**config.mk**
```make
export PLATFORM = asap7
export DESIGN_NAME = bram_dwc_seq
export DESIGN_NICKNAME = d
export VERILOG_FILES = /design/src/rtl/bram_dwc_seq.sv
export SDC_FILE = /design/constraint.sdc
export NUM_CORES = 1
export LEC_CHECK = 0
export BUFFER_PORTS_ARGS = -buffer_cell BUFx2_ASAP7_75t_R
export CAP_MARGIN = 20
export CELL_PAD_IN_SITES_DETAIL_PLACEMENT = 1
export CELL_PAD_IN_SITES_GLOBAL_PLACEMENT = 1
export CORE_MARGIN = 2
export CORE_UTILIZATION = 39
export CORNER = BC
export CTS_BUF_LIST = BUFx2_ASAP7_75t_R
export DETAILED_ROUTE_END_ITERATION = 10
export GPL_TIMING_DRIVEN = 0
export PLACE_DENSITY = 0.85
export SYNTH_ARGS = -nofsm -noshare
export SYNTH_HDL_FRONTEND = slang
export SYNTH_SLANG_ARGS = --single-unit
```
**constraint.sdc**
```tcl
# times in ps, capacitances in fF
create_clock -name Clk_CI -period 200 [get_ports Clk_CI]
set_input_delay 30 -clock Clk_CI [delete_from_list [all_inputs] [get_ports Clk_CI]]
set_output_delay 30 -clock Clk_CI [all_outputs]
set_load 0.5 [all_outputs]
```
**src/rtl/bram_dwc_seq.sv**
```systemverilog
// Wide-to-narrow BRAM width converter: splits one master access into R narrow
// beats, then reassembles read beats into a single wide response.
module bram_dwc_seq #(
  parameter int MST_DATA_BITW = 64,
  parameter int SLV_DATA_BITW = 32,
  parameter int ADDR_BITW     = 32,
  parameter int RD_LATENCY    = 1
) (
  input  logic                       Clk_CI,
  input  logic                       Rst_RI,
  input  logic                       Req_SI,
  output logic                       Gnt_SO,
  input  logic [ADDR_BITW-1:0]       Addr_DI,
  input  logic [MST_DATA_BITW/8-1:0] WrEn_SI,
  input  logic [MST_DATA_BITW-1:0]   Wr_DI,
  output logic                       RdValid_SO,
  output logic [MST_DATA_BITW-1:0]   Rd_DO,
  output logic                       En_SO,
  output logic [ADDR_BITW-1:0]       Addr_DO,
  output logic [SLV_DATA_BITW/8-1:0] WrEn_SO,
  output logic [SLV_DATA_BITW-1:0]   Wr_DO,
  input  logic [SLV_DATA_BITW-1:0]   Rd_DI,
  output logic [1:0]                 dbg_state
);

  localparam int R    = MST_DATA_BITW / SLV_DATA_BITW;
  localparam int MB   = MST_DATA_BITW / 8;
  localparam int SB   = SLV_DATA_BITW / 8;
  localparam int KW   = (R > 1) ? $clog2(R) : 1;
  localparam int AOFF = $clog2(MB);
  localparam logic [ADDR_BITW-1:0] ALIGN_MASK = {ADDR_BITW{1'b1}} << AOFF;

  typedef enum logic [1:0] {IDLE = 2'd0, ISSUE = 2'd1, DRAIN = 2'd2, RESP = 2'd3} state_t;

  state_t                    state;
  logic [KW-1:0]             k;
  logic                      is_wr;
  logic [MST_DATA_BITW-1:0]  wdata;
  logic [MB-1:0]             wen;
  logic [MST_DATA_BITW-1:0]  cap;
  logic [MST_DATA_BITW-1:0]  cap_next;
  logic                      pipe_vld [RD_LATENCY];
  logic [KW-1:0]             pipe_idx [RD_LATENCY];
  logic                      last_cap;

  assign Gnt_SO    = (state == IDLE) && !Rst_RI;
  assign dbg_state = state;

  // The oldest pipeline stage marks the cycle in which Rd_DI carries that beat.
  always_comb begin
    cap_next = cap;
    if (pipe_vld[RD_LATENCY-1]) begin
      for (int b = 0; b < R; b++) begin
        if (pipe_idx[RD_LATENCY-1] == KW'(b))
          cap_next[b*SLV_DATA_BITW +: SLV_DATA_BITW] = Rd_DI;
      end
    end
  end

  assign last_cap = pipe_vld[RD_LATENCY-1] && (pipe_idx[RD_LATENCY-1] == KW'(R-1));

  always_ff @(posedge Clk_CI) begin
    if (Rst_RI) begin
      state      <= IDLE;
      k          <= '0;
      is_wr      <= 1'b0;
      wdata      <= '0;
      wen        <= '0;
      cap        <= '0;
      En_SO      <= 1'b0;
      Addr_DO    <= '0;
      WrEn_SO    <= '0;
      Wr_DO      <= '0;
      RdValid_SO <= 1'b0;
      Rd_DO      <= '0;
      for (int i = 0; i < RD_LATENCY; i++) begin
        pipe_vld[i] <= 1'b0;
        pipe_idx[i] <= '0;
      end
    end else begin
      RdValid_SO  <= 1'b0;
      cap         <= cap_next;
      pipe_vld[0] <= (state == ISSUE) && !is_wr;
      pipe_idx[0] <= k;
      for (int i = 1; i < RD_LATENCY; i++) begin
        pipe_vld[i] <= pipe_vld[i-1];
        pipe_idx[i] <= pipe_idx[i-1];
      end
      case (state)
        IDLE: begin
          if (Req_SI) begin
            state   <= ISSUE;
            k       <= '0;
            is_wr   <= |WrEn_SI;
            En_SO   <= 1'b1;
            Addr_DO <= Addr_DI & ALIGN_MASK;
            Wr_DO   <= Wr_DI[SLV_DATA_BITW-1:0];
            wdata   <= Wr_DI >> SLV_DATA_BITW;
            WrEn_SO <= WrEn_SI[SB-1:0];
            wen     <= WrEn_SI >> SB;
          end
        end
        ISSUE: begin
          if (k == KW'(R-1)) begin
            En_SO   <= 1'b0;
            WrEn_SO <= '0;
            state   <= is_wr ? IDLE : DRAIN;
          end else begin
            // Remaining beats are consumed from the bottom of shift registers.
            k       <= k + 1'b1;
            Addr_DO <= Addr_DO + ADDR_BITW'(SB);
            Wr_DO   <= wdata[SLV_DATA_BITW-1:0];
            wdata   <= wdata >> SLV_DATA_BITW;
            WrEn_SO <= wen[SB-1:0];
            wen     <= wen >> SB;
          end
        end
        DRAIN: begin
          if (last_cap) begin
            state      <= RESP;
            RdValid_SO <= 1'b1;
            Rd_DO      <= cap_next;
          end
        end
        RESP: state <= IDLE;
        default: state <= IDLE;
      endcase
    end
  end

endmodule

```
==> flow_summary.json, run 1 <==
{
  "final_layout_size_suffix_gt1_frac": 0.573,
  "slowest_stage": "DFFHQNx1",
  "die_w_um": 23.0,
  "post_drt_wl_per_cell_um": 3.09,
  "p_leak_uw": 0.126,
  "cellPowerDensity_nw_per_um2": 19000,
  "clock_path_buffers": 3,
  "period_needed_ps": 213,
  "place.gp.congestion": 0.589,
  "fp.coreArea_um2": 353,
  "gr-usage-all-layers": 0.117,
  "grt-ovfl-total": 0,
  "grt_pass1_wl_mm": 7.83,
  "ys.flop_type": "DFFHQNx1",
  "fmax_mhz": 4690,
  "rsz0062_at_grt": "yes",
  "outcome": "complete, but fails checks",
  "vias_per_cell": 7.53,
  "yosys_warnings": 1,
  "vdd_drop_max_uv": 4810,
  "finalPower_uw": 3760,
  "cp_max_fo": 6,
  "area_delta_synth_final_pct": 40.4,
  "initial_core_util": 0.399,
  "synth.distinct_cells": 34,
  "cap_viol_max_count": 0,
  "fin_skew_ps": 6.59,
  "synthArstFlopShare": 0,
  "setup.worst_path.end_class": "flop",
  "crit_family": "simple AND/OR/NAND/NOR gates",
  "synthDominantCellAreaShare": 0.426,
  "ant_nets": 0,
  "finalHoldViolations": 0,
  "yosysTopAreaCell": "DFFHQNx1",
  "wl_mm": 5.78,
  "vias": 14100,
  "hold_ws_ps": 4.35,
  "fp.dieH_um": 23.0,
  "drt-pass1-iter-count": 4,
  "drc": 0,
  "nets": 1855,
  "period_share": 1.07,
  "cts_tree": "built",
  "numCtsBuffers": 38,
  "place_hpwl_mm": 3.53,
  "io_pins": 276,
  "cpMostUsedCell": "BUFx6f",
  "cts.sinks": 206,
  "syn-cell-area_um2": 141,
  "slew_violations": 0,
  "avgSynthCellArea_um2": 0.130,
  "setup_tns_ps": -352,
  "ys_seq_area_frac": 0.426,
  "max_slew_margin": 0.825,
  "hold_class": "primary input to flop",
  "clk_latency_ps": 69,
  "syn_inst": 1085,
  "worst_slew_pin_slew_ps": 56.1,
  "root_buffer": "BUFx2",
  "netlist_top_cells_area": "DFFHQNx1 (43%), OA211x2 (12%), INVx1 (5.6%), NAND2x1 (5.3%), BUFx2 (5.2%)",
  "path_cells": "OR5x1 -> BUFx6f -> OR3x2 -> BUFx6f -> BUFx6f -> OR3x1 -> AO21x1 -> AOI21x1",
  "grt_pass1_vias": 12800,
  "crit_buf_inv": 3,
  "critPathArrivalTime_ps": 269,
  "required_ps": 255,
  "slowest_delay_ps": 40,
  "finalNonFillerCells": 1873,
  "rows": 69,
  "crit_type": "flop to flop",
  "place_inst": 1493,
  "setup_ws_ps": -13.3,
  "setup_viol": 84,
  "io_buffers": 269,
  "ys_seq_elements": 206,
  "path_clk_slew_ps": 21,
  "violations": "negative setup slack",
  "startpoint_type": "flop",
  "diodes": 0,
  "drt_iter0_drc": 300,
  "grt_max_degree": 11,
  "htreeDepth": 2,
  "dieArea_um2": 529
}
## worst paths after layout
kind | to | cells past startpoint | from | slack (ps)
max reg2reg | Addr_DO[15] | 8 | Addr_DO[6] | -13
max | Addr_DO[15] | 8 | Addr_DO[6] | -13
min reg2reg | WrEn_SO[1] | 1 | WrEn_SO[1] | 40
min | Addr_DO[20] | 5 | Addr_DI[20] | 4
## cells in the final DEF, fill, tap and decap left out, types with 4 or more instances in the layout
cell type,count
INVx1,178
DFFHQNx1,200
AND3x1,6
OR2x2,4
OR3x1,22
NAND2x1,83
INVx2,6
DFFHQNx2,6
AO221x1,4
AOI21x1,13
OR4x1,51
BUFx12f,6
BUFx4f,17
OAI21x1,5
AO22x1,37
AO21x1,43
BUFx2,638
BUFx6f,32
OA211x2,143
OA21x2,18
OR5x1,38
NOR2x1,7
BUFx3,53
AOI211x1,42
AND2x2,45
## layout make-up
class	instances	area (um2)
flip-flops and latches	206	60.2
well taps	138	4.02
clock buffers	52	3.79
inverters	182	8.12
clock inverters	7	0.437
repair buffers	591	45.5
multi-input cells	592	65.7
tie cells	2	0.0875
plain buffers	103	10.1
fillers	2615	155
## power breakdown
| group | switching (uW) | internal (uW) |
|---|---|---|
| clock network | 609 | 351 |
| registers | 80.4 | 1690 |
| logic | 490 | 535 |
| total | 1180 | 2580 |
## cell usage after synthesis, types with 7 or more instances
cell type  number
AO21x1         44
AOI21x1        13
BUFx2         101
OR3x1          22
OA211x2       143
OR4x1          52
AOI211x1       42
INVx1         181
NAND2x1        85
NOR2x1          9
AND3x1          7
AO22x1         38
AND2x2         47
OA21x2         18
DFFHQNx1      206
OR5x1          38
## metal layers
metal  part of all wire  global-route usage  routed length, um  vias to the layer above
M1                    -                   -                  -                     5065
M2                 0.32               0.235               1880                     7507
M3                 0.49               0.251               2850                     1284
M4                 0.13              0.0521                770                      234
M5                0.048              0.0296                277                        5
M6              0.00069                   0                  4                        2
M7               0.0010                   0                  6                        -
## registers in the layout (all words and copies together) (netlist names)
register    flops
WrEn_SO         4
dbg_state       2
cap            32
Addr_DO        30
Rd_DO          64
Wr_DO          32
pipe_vld        1
RdValid_SO      1
k               1
wen             4
wdata          32
is_wr           1
En_SO           1
pipe_idx        1
## stage by stage
stage	utilization	cell area, um2	setup slack, ps
after global placement	0.466	165	-23.0
after detailed placement	0.466	165	-24.7
after floorplan	-	141	-8.43
after global routing	0.560	198	-16.8
after CTS	0.538	190	-17.3
final	0.560	198	-13.3
## repair_timing
| item | in CTS | in global routing |
|---|---|---|
| pin swaps | 18 | 29 |
| hold buffers | 227 | 35 |
| endpoints found under the hold margin | 166 | 35 |
| endpoints found under the setup margin | 135 | 100 |
| cloned | 1 | 11 |
| setup buffers | 32 | 17 |
| gates resized for setup | 64 | 96 |
## cells by family (layout without fill, tap and decap cells)
| group | count (synthesis) | after routing | share of synthesized area |
|---|---|---|---|
| DFF | 206 | 206 | 0.426 |
| other | 1 | 2 | 0.000310 |
| buffers and inverters | 287 | 935 | 0.113 |
| and+or+nand+nor | 279 | 280 | 0.189 |
| AOI/OAI and AO/OA | 312 | 312 | 0.272 |
## worst register-to-register path: stages (launching register included)
cell and delay (ps):
DFFHQNx1 40, OR5x1 36, BUFx6f 16, OR3x2 31, BUFx6f 16, BUFx6f 14, OR3x1 21, AO21x1 16
AOI21x1 9
Note: power is estimated with default switching activity, not from simulation.
==> run 2: changes to the inputs <==
--- a/config.mk
+++ b/config.mk
@@ -5,17 +5,18 @@
 export SDC_FILE = /design/constraint.sdc
 export NUM_CORES = 1
 export LEC_CHECK = 0
+export ABC_AREA = 1
 export BUFFER_PORTS_ARGS = -buffer_cell BUFx2_ASAP7_75t_R
 export CAP_MARGIN = 20
 export CELL_PAD_IN_SITES_DETAIL_PLACEMENT = 1
 export CELL_PAD_IN_SITES_GLOBAL_PLACEMENT = 1
 export CORE_MARGIN = 2
-export CORE_UTILIZATION = 39
+export CORE_UTILIZATION = 40
 export CORNER = BC
 export CTS_BUF_LIST = BUFx2_ASAP7_75t_R
 export DETAILED_ROUTE_END_ITERATION = 10
 export GPL_TIMING_DRIVEN = 0
-export PLACE_DENSITY = 0.85
+export PLACE_DENSITY_LB_ADDON = 0.05
 export SYNTH_ARGS = -nofsm -noshare
 export SYNTH_HDL_FRONTEND = slang
 export SYNTH_SLANG_ARGS = --single-unit
==> constraint.sdc (replaced) <==
# times in ps, capacitances in fF
create_clock -name Clk_CI -period 200 [get_ports Clk_CI]
set_input_delay 0 -clock Clk_CI [delete_from_list [all_inputs] [get_ports Clk_CI]]
set_output_delay 0 -clock Clk_CI [all_outputs]
set_load 0.5 [all_outputs]
==> run 2 against run 1 <==
  * Register-to-register slack better by 10 ps
  * Synthesized cell count is 22% higher
  * Non-clock buffer count is 386 higher
  * Utilization grew 5.0 points
  * Global-route usage fell by 1.1 points
  * Sequential share of layout area down 2.2 points
  * Sequential power rose by 16%
  * Count of clock-buffer cells in the layout increased by 11
  * Worst hold slack improved by 3.5 ps
  * Flip-flop and latch count rose by 32
  * Clock power is 18% higher
  * The flow still finishes with violations (negative setup slack)
==> flow_summary.json, run 2 <==
{
  "cts_tree": "built",
  "area_delta_synth_final_pct": 49.8,
  "grt_pass1_vias": 14400,
  "synth_compound_area_frac": 0.283,
  "m4_usage": 0.0430,
  "root_buffer": "BUFx2",
  "grt-ovfl-total": 0,
  "setup_viol": 9,
  "cp_max_fo": 10,
  "top_usage_layer": "M3",
  "io_pins": 276,
  "clock_path_buffers": 3,
  "final-seq-area_um2": 69.4,
  "vias_per_cell": 6.73,
  "synth_adder_area_share": 0,
  "diodes": 0,
  "r2r-end": "Wr_DO[31]",
  "wl_m4_um": 640,
  "r2r_slack_ps": -3,
  "post_dp_cell_area_um2": 189,
  "ant_nets": 0,
  "critPathArrivalTime_ps": 264,
  "yosys_warnings": 1,
  "grt_pass1_wl_mm": 7.91,
  "ys.flop_type": "DFFHQNx1",
  "nets": 2499,
  "fin_skew_ps": 6.72,
  "startpoint_type": "flop",
  "avgSynthCellArea_um2": 0.124,
  "final_util": 0.611,
  "wl_mm": 6.64,
  "required_ps": 261,
  "ys_seq_area_frac": 0.422,
  "hold_depth": 8,
  "die_w_um": 24.3,
  "reg_top3": "Rd_DO: 64 flops, cap: 64 flops",
  "period_needed_ps": 203,
  "max_slew_margin": 0.819,
  "m2_usage": 0.217,
  "final_layout_size_suffix_gt1_frac": 0.552,
  "p_leak_uw": 0.145,
  "final_common_cell": "BUFx2",
  "fmax_mhz": 4920,
  "place_hpwl_mm": 3.69,
  "outcome": "complete, but fails checks",
  "netlist_top_cells_area": "DFFHQNx1 (42%), AOI21x1 (9.3%), AO21x1 (8.6%), NOR2x1 (7.7%), NAND2x1 (6.1%)",
  "n_fill_cell": 3399,
  "numCtsBuffers": 44,
  "slew_violations": 0,
  "finalNonFillerCells": 2532,
  "setup.worst_path.end_class": "flop",
  "violations": "negative setup slack",
  "fp.dieH_um": 24.3,
  "synthDominantCellAreaShare": 0.422,
  "drt_iter0_drc": 228,
  "setup_ws_ps": -3.28,
  "post-synth-top-count-cell": "DFFHQNx1",
  "initial_core_util": 0.408,
  "io_buffers": 270,
  "final_cell_mix": "BUFx2 (1,124), DFFHQNx1 (235), INVx1 (188)",
  "wl_m3_mm": 3.35,
  "use_m3": 0.222,
  "period_share": 1.02,
  "synthArstFlopShare": 0,
  "r2r-start": "dbg_state[0]",
  "synth_xor_area_frac": 0.000975,
  "vdd_drop_max_uv": 4900,
  "drt-pass1-iter-count": 5,
  "yosys.area_share.simple": 0.198,
  "ys_top_cells_by_count": "DFFHQNx1 (238), INVx1 (188), AO21x1 (162), NOR2x1 (145), AOI21x1 (131)",
  "place.gp.congestion": 0.556,
  "worst_hold_path.endpoint": "Addr_DO[8]",
  "yosysTopAreaCell": "DFFHQNx1",
  "hold_class": "primary input to flop",
  "finalHoldViolations": 0,
  "crit_type": "flop to flop",
  "critical_path.startpoint": "dbg_state[0]",
  "vias": 17000,
  "grt_max_degree": 13,
  "syn-cell-area_um2": 164,
  "place_inst": 1743,
  "gr-usage-all-layers": 0.106,
  "multi_input_area_um2": 79.5,
  "synth.distinct_cells": 29,
  "dieArea_um2": 589,
  "post_drt_wl_per_cell_um": 2.62,
  "worst_slew_pin_slew_ps": 57.9,
  "cap_viol_max_count": 0,
  "path_clk_slew_ps": 19,
  "rows": 74,
  "synth_comb_area_leader": "compound AO/OA/AOI/OAI gates",
  "fin_area_um2": 246,
  "clk_latency_ps": 75,
  "cts.sinks": 238,
  "drc": 0,
  "syn_inst": 1324,
  "m2Wirelength_mm": 2.34,
  "reg2reg_depth": 7,
  "fp.coreArea_um2": 404,
  "worstHoldStart": "Addr_DI[8]",
  "cellPowerDensity_nw_per_um2": 18100,
  "ys_seq_elements": 238,
  "htreeDepth": 2,
  "dpl_worst_slack_ps": -13.9
}
==> run 2: worst max path at each step <==
stage | to | slack, ps
after global routing | Wr_DO[3] | -4
final | Wr_DO[31] | -3
after global placement | Addr_DO[26] | -12
after floorplan | Addr_DO[30] | 16
after detailed placement | Addr_DO[26] | -14
after CTS | Addr_DO[31] | 2
==> run 2: cell type report <==
type                       count  area share
buffer                        91      0.0296
tie                            2    0.000355
sequential                   238       0.282
clock buffer                  63      0.0186
clock inverter                 7     0.00183
inverter                     193      0.0347
multi-input combinational    801       0.323
tap                          148      0.0175
timing repair buffer         989       0.293
==> run 2: cell families after synthesis <==
group	after synthesis
simple gates	352
compound gates	448
buf+inv	284
xor+xnor	1
flops	238
other cells	1
==> run 2: what timing repair did <==
action | in CTS | in global routing
setup endpoints to repair | 57 | 56
setup buffers | 3 | 1
gates resized for setup | 3 | 9
endpoints found under the hold margin | 238 | 131
hold buffers | 366 | 349
==> run 2: routing by layer <==
layer  vias to the layer above  part of all wire
M7                           -                 0
M6                           0                 0
M5                           0             0.047
M4                         266             0.096
M3                        1241              0.50
M2                        9181              0.35
M1                        6346                 -
==> run 2: power breakdown <==
group | switching, uW | leakage (uW) | internal, uW
clock network | 711 | 0.00302 | 423
registers | 97.4 | 0.0390 | 1950
logic | 632 | 0.103 | 653
==> run 2: stage by stage <==
stage	TNS, ps	total power [uW]	hold WS, ps
final	-11.2	4470	7.84
after global routing	-41.2	4580	1.52
after CTS	0	4230	-49.3
after detailed placement	-395	3000	18.6
after global placement	-343	2990	17.7
after floorplan	0	2740	4.38
==> run 2: worst max-delay path, stage by stage, from the launching register on <==
cell	delay, ps
DFFHQNx2	51
INVx4	13
NAND2x2	12
BUFx2	27
BUFx2	33
OA21x2	24
BUFx2	15
AOI21x1	9
==> run 3: changes to the inputs <==
--- a/config.mk
+++ b/config.mk
@@ -17,6 +17,7 @@
 export DETAILED_ROUTE_END_ITERATION = 10
 export GPL_TIMING_DRIVEN = 0
 export PLACE_DENSITY_LB_ADDON = 0.05
+export RECOVER_POWER = 50
 export SYNTH_ARGS = -nofsm -noshare
 export SYNTH_HDL_FRONTEND = slang
 export SYNTH_SLANG_ARGS = --single-unit
==> run 3 against run 2 <==
  * The run still ends with negative setup slack unresolved
  * Worst setup slack worse by 0.057 ps
  * Maximum frequency about the same
  * Total power about the same
  * Critical endpoint unchanged
==> flow_summary.json, run 3 (same netlist as run 2, synthesis figures left out) <==
{
  "ant_nets": 0,
  "final_common_cell": "BUFx2",
  "vias_per_cell": 6.73,
  "final_cell_mix": "BUFx2 (1,124), DFFHQNx1 (235), INVx1 (190)",
  "die_w_um": 24.3,
  "place_hpwl_mm": 3.69,
  "period_share": 1.02,
  "cp_max_fo": 10,
  "io_pins": 276,
  "io_buffers": 270,
  "vias": 17000,
  "startpoint_type": "flop",
  "switching_share": 0.322,
  "root_buffer": "BUFx2",
  "worst_slew_pin_slew_ps": 57.9,
  "finalPower_uw": 4470,
  "drt_iter0_drc": 231,
  "vdd_drop_max_uv": 4900,
  "cellPowerDensity_nw_per_um2": 18100,
  "place_inst": 1743,
  "nets": 2499,
  "post_drt_wl_per_cell_um": 2.62,
  "grt-ovfl-total": 0,
  "grt_pass1_vias": 14400,
  "power.share.combinational": 0.287,
  "clockPowerShare": 0.254,
  "clk_latency_ps": 75,
  "max_slew_margin": 0.819,
  "p_leak_uw": 0.145,
  "hold_class": "primary input to flop",
  "area_delta_synth_final_pct": 49.8,
  "initial_core_util": 0.408,
  "fp.dieH_um": 24.3,
  "setup_ws_ps": -3.34,
  "fp.coreArea_um2": 404,
  "setup_viol": 10,
  "p_seq_frac": 0.459,
  "place.gp.congestion": 0.556,
  "fin_skew_ps": 6.81,
  "fmax_mhz": 4920,
  "outcome": "complete, but fails checks",
  "top_layer_used": "M5",
  "cap_viol_max_count": 0,
  "final_layout_size_suffix_gt1_frac": 0.551,
  "m2Wirelength_mm": 2.35,
  "rows": 74,
  "hold_depth": 8,
  "p_int_uw": 3030,
  "numCtsBuffers": 44,
  "violations": "negative setup slack",
  "required_ps": 261,
  "grt_pass1_wl_mm": 7.91,
  "finalNonFillerCells": 2532,
  "cts.sinks": 238,
  "gr-usage-all-layers": 0.106,
  "switchingPower_uw": 1440,
  "drc": 0,
  "diodes": 0,
  "wl_m3_mm": 3.35,
  "drt-pass1-iter-count": 5,
  "clock_path_buffers": 3,
  "crit_type": "flop to flop",
  "wl_mm": 6.64,
  "critPathArrivalTime_ps": 264,
  "grt_max_degree": 13,
  "htreeDepth": 2,
  "setup.worst_path.end_class": "flop",
  "finalHoldViolations": 0,
  "dpl_worst_slack_ps": -13.9,
  "wl_m4_um": 636,
  "slew_violations": 0,
  "reg_top3": "Rd_DO: 64 flops, cap: 64 flops",
  "period_needed_ps": 203,
  "reg2reg_depth": 7,
  "dieArea_um2": 589,
  "cts_tree": "built",
  "path_clk_slew_ps": 19
}
-- run 3: cell types whose count changed in the layout (fill, tap and decap cells not counted) --
cell	previous run	this run
AND3x1	10	11
AND3x2	1	0
INVx1	188	190
INVx2	9	7
-- run 3: per-layer routing --
metal / GRT usage / up-vias
M7: 0 / -
M6: 0 / 0
M5: 0.0329 / 0
M4: 0.0430 / 267
M3: 0.222 / 1226
M2: 0.217 / 9191
M1: - / 6346
-- run 3: metrics by stage --
step / utilization / area [um2] / setup TNS [ps] / hold WS (ps)
finish: 0.611 / 246 / -14.5 / 8.11
global route: 0.611 / 246 / -45.1 / 1.52
CTS: 0.547 / 221 / 0 / -49.3
detailed placement: 0.467 / 189 / -395 / 18.6
global placement: 0.467 / 189 / -343 / 17.7
floorplan: - / 165 / 0 / 4.38
-- run 3: worst paths after layout --
check | slack, ps | from | end
worst min register to register | 42 | cap[20] | Rd_DO[20]
worst max register to register | -3 | dbg_state[0] | Wr_DO[31]
worst min-delay path | 8 | Addr_DI[8] | Addr_DO[8]
worst max-delay path | -3 | dbg_state[0] | Wr_DO[31]
-- run 3: critical path, stage by stage, from the launching register on --
cell and delay (ps):
DFFHQNx2 51, INVx4 13, NAND2x2 12, BUFx2 27, BUFx2 33, OA21x2 24
BUFx2 15, AOI21x1 9
-- run 3: layout make-up --
| class | count | area [um2] |
|---|---|---|
| fill | 3400 | 157 |
| multi-input combinational | 801 | 79.5 |
| timing repair buffer | 989 | 72.2 |
| sequential | 238 | 69.4 |
| inverter | 193 | 8.51 |
| buffer | 91 | 7.29 |
| clock buffer | 63 | 4.59 |
| tap | 148 | 4.32 |
| clock inverter | 7 | 0.452 |
| tie | 2 | 0.0875 |
-- run 3: what timing repair did --
| action | CTS | global route |
|---|---|---|
| hold endpoints to repair | 238 | 131 |
| setup buffers | 3 | 1 |
| hold buffers | 366 | 349 |
| gates resized for setup | 3 | 9 |
| endpoints found under the setup margin | 57 | 56 |
-- run 3: power groups by stage --
stage | logic (uW) | clock network [uW] | registers, uW
2_1_floorplan | 642 | 0 | 2090
5_1_grt | 1330 | 1200 | 2050
6_report | 1280 | 1130 | 2050
3_3_place_gp | 889 | 0 | 2100
4_1_cts | 1070 | 1120 | 2040
3_5_place_dp | 894 | 0 | 2110
